--- src/rtl/clk_div_ctrl.sv ---
// Run/stop and reconfiguration controller for a glitch-free programmable clock divider.
// Ratio changes land only on period boundaries; stopping never truncates a high phase.
module clk_div_ctrl #(
  parameter int unsigned CNT_W        = 16,
  parameter int unsigned DEFAULT_HALF = 125
) (
  input  logic             clk_in,
  input  logic             rst_n,
  input  logic             en,
  input  logic             cfg_valid,
  input  logic [CNT_W-1:0] cfg_half,
  output logic             cfg_ready,
  output logic             cfg_err,
  output logic             clk_out,
  output logic             tick,
  output logic             running,
  output logic [CNT_W-1:0] cur_half
);

  typedef enum logic [1:0] {
    StIdle,
    StRun,
    StStopping
  } state_e;

  state_e           state_q, state_d;
  logic [CNT_W-1:0] cnt_q, cnt_d;
  logic [CNT_W-1:0] half_q, half_d;
  logic [CNT_W-1:0] pend_q, pend_d;
  logic             pend_vld_q, pend_vld_d;
  logic             clk_q, clk_d;
  logic             tick_q, tick_d;
  logic             err_q, err_d;

  logic cfg_acc;
  logic cfg_zero;
  logic last;
  logic apply;

  assign cfg_acc  = cfg_valid && !pend_vld_q;
  assign cfg_zero = (cfg_half == '0);
  assign last     = (cnt_q == (half_q - CNT_W'(1)));

  always_comb begin
    state_d    = state_q;
    cnt_d      = cnt_q;
    clk_d      = clk_q;
    half_d     = half_q;
    pend_d     = pend_q;
    pend_vld_d = pend_vld_q;
    err_d      = 1'b0;
    apply      = 1'b0;

    unique case (state_q)
      StIdle: begin
        cnt_d = '0;
        clk_d = 1'b0;
        if (en) begin
          state_d = StRun;
        end
      end
      StRun, StStopping: begin
        if (!en && !clk_q) begin
          // Low phase: stopping here cannot shorten a visible pulse.
          state_d = StIdle;
          cnt_d   = '0;
          apply   = 1'b1;
        end else begin
          if (last) begin
            cnt_d = '0;
            clk_d = ~clk_q;
          end else begin
            cnt_d = cnt_q + CNT_W'(1);
          end
          if (last && clk_q) begin
            apply   = 1'b1;
            state_d = en ? StRun : StIdle;
          end else begin
            state_d = en ? StRun : StStopping;
          end
        end
      end
      default: begin
        state_d = StIdle;
        cnt_d   = '0;
        clk_d   = 1'b0;
      end
    endcase

    // Pending ratio is consumed before a new accept so a same-edge accept waits a period.
    if (apply && pend_vld_q) begin
      half_d     = pend_q;
      pend_vld_d = 1'b0;
    end

    if (cfg_acc) begin
      if (cfg_zero) begin
        err_d = 1'b1;
      end else if (state_q == StIdle) begin
        half_d = cfg_half;
      end else begin
        pend_d     = cfg_half;
        pend_vld_d = 1'b1;
      end
    end

    tick_d = !clk_q && clk_d;
  end

  always_ff @(posedge clk_in or negedge rst_n) begin
    if (!rst_n) begin
      state_q    <= StIdle;
      cnt_q      <= '0;
      half_q     <= CNT_W'(DEFAULT_HALF);
      pend_q     <= '0;
      pend_vld_q <= 1'b0;
      clk_q      <= 1'b0;
      tick_q     <= 1'b0;
      err_q      <= 1'b0;
    end else begin
      state_q    <= state_d;
      cnt_q      <= cnt_d;
      half_q     <= half_d;
      pend_q     <= pend_d;
      pend_vld_q <= pend_vld_d;
      clk_q      <= clk_d;
      tick_q     <= tick_d;
      err_q      <= err_d;
    end
  end

  assign cfg_ready = !pend_vld_q;
  assign cfg_err   = err_q;
  assign clk_out   = clk_q;
  assign tick      = tick_q;
  assign running   = (state_q != StIdle);
  assign cur_half  = half_q;

endmodule
--- config.mk ---
export PLATFORM = ihp-sg13g2
export DESIGN_NAME = clk_div_ctrl
export DESIGN_NICKNAME = d
export VERILOG_FILES = /design/src/rtl/clk_div_ctrl.sv
export SDC_FILE = /design/constraint.sdc
export NUM_CORES = 1
export LEC_CHECK = 0
export ABC_AREA = 1
export BUFFER_PORTS_ARGS = -buffer_cell sg13g2_buf_4
export CORE_UTILIZATION = 45
export DETAILED_ROUTE_END_ITERATION = 8
export PLACE_DENSITY = 0.66
export RECOVER_POWER = 25
export SETUP_SLACK_MARGIN = 0.02
export SLEW_MARGIN = 20
export SYNTH_ARGS = -nofsm -noshare
export SYNTH_HDL_FRONTEND = slang
export SYNTH_SLANG_ARGS = --single-unit
export TNS_END_PERCENT = 20
--- constraint.sdc ---
create_clock -name clk_in -period 2.8 [get_ports clk_in]
set_input_delay 0.56 -clock clk_in [delete_from_list [all_inputs] [get_ports clk_in]]
set_output_delay 0.56 -clock clk_in [all_outputs]
set_load 0.005 [all_outputs]
# Word-level counts from Yosys, hierarchy flattened
# Cells that the tools add are included.
# Widths: inputs -> output; s select.
# classes
add_sub_neg	2
eq_ne	4
mux	25
n_bitwise	3
n_reduce_logical	13
# ops
cell	n
$mux 16	7
$add 16x1->16 const B	1
$eq 16x16->1	1
$logic_not 16->1	1
$sub 16x1->16 const B	1
$mux 1	13
$mux 2	4
$logic_and 1x1->1	5
$pmux 2 s2	1
$logic_not 1->1	3
$not 1->1	3
$reduce_and 3->1	1
$eq 2x1->1 const B	1
$eq 2x2->1 const B	1
$logic_not 2->1	1
$ne 2x2->1 const B	1
$reduce_bool 2->1	1
$reduce_or 2->1	1
# totals
ff_bits	54
out_inout_bits	21

# Depth between registers and ports, before layout
# depth
word_depth	11
depth_mapped	24
ltp_nobuf	22

# Worst setup path before layout
# No wires, ideal clock.
# synth_timing
kind	register to register
startpoint	register half_q[0], in the netlist cur_half[0]
endpoint	register half_q[14], in the netlist cur_half[14]
setup_ns	0.118
arrival_ns	1.852
setup_slack_ns	0.830
stages_incl_launch_ff	18
path_buffers	2
synth_period_minus_slack_ns	1.970
cell_sequence	dfrbpq_1 nand3_1 nor3_2 nand4_1 nor3_2 nand3_1 nor2_2 nand3_1 xnor2_1 nor2b_2 nand3_1 nand2_1 nand3_1 buf_4 buf_8 nor2b_2 nor2b_1 nand2_1
# synth_via
elab_chain_len	11
# synth_rtl
item	line_no	text
start, declared	28	logic [CNT_W-1:0] half_q, half_d;
start signal, assigned	114	half_q <= CNT_W'(DEFAULT_HALF);
start signal, assigned	123	half_q <= half_d;
$sub 16x1->16 (*)	42	assign last = (cnt_q == (half_q - CNT_W'(1)));
$eq 16x16->1 (*)	42	
$logic_and 1x1->1 (*)	75	if (last && clk_q) begin
$mux 1 (*)	75	
$mux 1 (*)	63	if (!en && !clk_q) begin
$mux 1 (*)	54	unique case (state_q)
$logic_and 1x1->1 (*)	91	if (apply && pend_vld_q) begin
$mux 16 (*)	91	
$mux 16	99	end else if (state_q == StIdle) begin
$mux 16	97	if (cfg_zero) begin
$mux 16 (*)	96	if (cfg_acc) begin
# Every way passes the cells marked *; elsewhere a longest branch is shown, timed or not.
# A chain may end at the register's enable or synchronous reset.

# Final worst setup path
# layout_timing
startpoint	register half_q[0], in the netlist cur_half[0]
endpoint	register half_q[10], in the netlist cur_half[10]
# Same word-level chain as after synthesis.

==> run summary <==
FLOORPLAN
------------------------------------------------------------------------------
Height of the die                                                     143.7 um
Tap cells                                                                    0
Area of the core                                                   11430 sq um
Die boundary width                                                    143.7 um
Starting Density                                                        46.51%
Count of pins on the block boundary                                         41
Row count                                                                   28
Total die area                                                     20650 sq um

CLOCK TREE
------------------------------------------------------------------------------
Count of H-tree levels built during CTS                                      3
Clock tree from TritonCTS                                                 done
Clock sink count                                                            54
Clock buffer count from CTS                                                  9
Post-CTS setup buffer count                                                  0
Root buffer selected by CTS                                       sg13g2_buf_4
Max Root-Sink Buffers                                                        2
Number of gates resized after CTS                                            0
Post-CTS Hold Buffers                                                        0
Clock-pin slew on the worst setup and hold paths                       0.05 ns
Insertion delay of the later-clocked pin in the worst-skew pair        0.24 ns

SYNTH
------------------------------------------------------------------------------
Post-synthesis instance area                                        5316 sq um
Count of mapped cells out of synthesis                                     363
Mean area per synthesized cell                                     14.65 sq um
Warning count from the yosys run                                             1
Distinct cells, synth                                                       25
Most area-hungry cell type in the Yosys netlist                   sg13g2_dfrbpq_1
Seq/Total Area, Yosys                                                   49.76%
List of most frequent post-synthesis cells                        sg13g2_nand2_1 (91), sg13g2_dfrbpq_1 (54), sg13g2_nor2_1 (43)
Cell with the most instances after synthesis                      sg13g2_nand2_1
Primary FF master, synth                                          sg13g2_dfrbpq_1
Post-synth top area share                                               49.76%
Top area cells in the synthesized netlist                         sg13g2_dfrbpq_1 (50%), sg13g2_nand2_1 (12%), sg13g2_nor2_1 (5.9%)
Number of flip-flops and latches in the synthesized netlist                 54
Syn Nets                                                                   383

GLOBAL ROUTING
------------------------------------------------------------------------------
Total GRT Usage                                                         6.349%
GRT Residual Overflow                                                        0
Antenna violations before repair                                             0
Pin count of the biggest net entering global routing                         9
Number of global-route vias before repair                                 2495
First-pass GRT wire length                                            14.66 mm

ROUTE
------------------------------------------------------------------------------
First-iteration detailed-routing DRC count                                 102
# DRC                                                                        0
Per-cell routed wire length                                           21.21 um
Vias per cell                                                            5.586
Total number of vias                                                      2374
Detail Route Antenna Nets                                                    0
First-pass DRT Iterations                                                    4
Detailed-route wire length                                            9.013 mm

SETUP PATH
------------------------------------------------------------------------------
Max FO, Critical Path                                                        7
CP required                                                            2.92 ns
Cells along the critical path                                     nand3_1 -> nor3_2 -> nand4_1 -> nor3_2 -> nand3_1 -> nor2_2 -> nand3_1 -> xnor2_1 -> nor2b_2 -> nand3_1 -> nand2_1 -> nand3_1 -> buf_1 -> nor2b_1 -> nor2b_1 -> nand2_1
Crit Path Category                                                  reg -> reg
CP Capture Type                                                      flip-flop
Crit path top cell by count                                       sg13g2_nand3_1
Longest individual stage delay on the worst path                       0.25 ns
Worst Reg2Reg Path Length in Cells                                          16
Arrival time worst endpoint                                            2.63 ns
Worst-path cell with the longest stage delay                      sg13g2_nand3_1
Setup crit start kind                                                flip-flop

PLACE
------------------------------------------------------------------------------
Post-DP HPWL                                                          7.204 mm
Count of buffers from port buffering                                        40
Routability cong.                                                       0.4741

TIMING
------------------------------------------------------------------------------
Setup repair after global routing missed its margin                      false
Number of max-fanout violations in the final report                          0
Slew of the pin with the lowest slew margin                          0.3023 ns
Final sum of negative setup slack                                         0 ns
Count of final hold-check violations                                         0
Clock Skews                                                        0.006822 ns
Final Cycle Share                                                       89.62%
Max Clk Rate                                                         398.5 MHz
Max Transition Viols Final                                                   0
Worst slew margin                                                       87.94%
Tmin final                                                            2.509 ns
Final setup violation count                                                  0

WORST HOLD PATH
------------------------------------------------------------------------------
Worst Hold Depth                                                             2
Type of the tightest min-delay check                                reg -> reg

JOB
------------------------------------------------------------------------------
Max Cap Viol                                                                 0

OUTCOME
------------------------------------------------------------------------------
Status                                                            finished, final reports clean

LAYOUT
------------------------------------------------------------------------------
Fillers                                                                    677
Number of diodes added for antenna fixing                                    0
Post-route core utilization                                             53.03%
Fraction of layout cells with a size suffix above 1                     12.71%
Layout Nets                                                                445
Area growth from synthesis to final layout                              14.03%

PWR
------------------------------------------------------------------------------
Total leakage power                                                   360.8 nW
Power consumption                                                   0.002278 W
Max rail drop VDD                                                   0.002181 V
Power Density                                                     375.8 nW/um^2

==> metal layers <==
metal	global-route usage, %	wire length (um)	vias up	share of wire (%)
Metal5	0	0	-	0
Metal4	0	90	0	1.0
Metal3	9.851	3871	21	43
Metal2	16.26	5051	1038	56
Metal1	-	-	1315	-
==> where the power goes <==
part	switching (W)	internal, W
clock	0.000166	0.000121
sequential	0.000114	0.00130
combinational	0.000254	0.000318
==> flip-flops by register name (all words and copies together) (netlist names) <==
name / flops
cnt_q: 16
cfg_err: 1
pend_q: 16
tick: 1
pend_vld_q: 1
state_q: 2
cur_half: 16
clk_out: 1
==> cell usage in the layout (no fill, tap or decap) <==
cell type             synthesis  layout
sg13g2_nor3_2                 2       2
sg13g2_xnor2_1               14      14
sg13g2_nor2b_2                5       5
sg13g2_buf_1                  6      23
sg13g2_nand4_1                4       4
sg13g2_buf_4                  2      44
sg13g2_dfrbpq_1              54      54
sg13g2_nand2_1               91      91
sg13g2_inv_1                 39      41
sg13g2_nor2_1                43      43
sg13g2_and2_1                 2       2
sg13g2_nor2_2                 1       1
sg13g2_a21oi_1                7       7
sg13g2_nand3_1               29      29
sg13g2_nand3b_1               2       2
sg13g2_mux2_1                10      10
sg13g2_inv_2                  1       1
sg13g2_nor2b_1               20      20
sg13g2_nor3_1                15      15
sg13g2_nand2_2                1       1
sg13g2_nor4_1                 4       4
sg13g2_dlygate4sd2_1          0       4
sg13g2_nand2b_1               1       1
sg13g2_o21ai_1                7       7
==> cell families (layout without fill, tap and decap cells) <==
group                  after synthesis  in the layout  share of synthesized area [%]
multiplexers                        10             10                          3.413
AO/OA/AOI/OAI                       14             14                          2.389
XOR/XNOR                            14             14                          3.823
AND/OR/NAND/NOR                    220            220                          34.06
flip-flops                          54             54                          49.76
buffers and inverters               51            113                          6.553
==> layout make-up <==
type	count	area, sq um	share of cell area [%]
repair buffers	62	733.0	12.09
multi-input cells	258	2322	38.31
clock buffers	9	130.6	2.155
flip-flops and latches	54	2645	43.64
clock inverters	2	10.89	0.1796
inverters	40	219.5	3.622
==> per-stage QoR <==
stage	area, sq um	instances	setup slack [ns]	hold WS (ns)
after floorplan	5316	363	0.8296	0.2687
after global placement	5928	414	0.4648	0.2777
after detailed placement	5928	414	0.3325	0.2861
after CTS	6069	425	0.3127	0.3022
after global routing	6062	425	0.07990	0.3273
final	6062	425	0.2906	0.3005
==> path summary, 6_finish.rpt <==
check	endpoint	slack, ns	from
setup / recovery	cur_half[10]$_DFF_PN0_	0.29	cur_half[0]$_DFF_PN1_
hold / removal	pend_q[4]$_DFFE_PN0P_	0.30	pend_q[4]$_DFFE_PN0P_
setup reg to reg	cur_half[10]$_DFF_PN0_	0.29	cur_half[0]$_DFF_PN1_
hold reg to reg	pend_q[4]$_DFFE_PN0P_	0.30	pend_q[4]$_DFFE_PN0P_
max in group asynchronous	pend_q[9]$_DFFE_PN0P_	1.40	rst_n
min in group asynchronous	cnt_q[11]$_DFF_PN0_	0.63	rst_n
==> critical path, delay by kind of cell, from the launching register on <==
family / cells / cell delay, ns
AND/OR/NAND/NOR: 14 / 1.82
flip-flops: 1 / 0.24
buffers and inverters: 1 / 0.20
XOR/XNOR: 1 / 0.11
(Power assumes the default switching activity.)
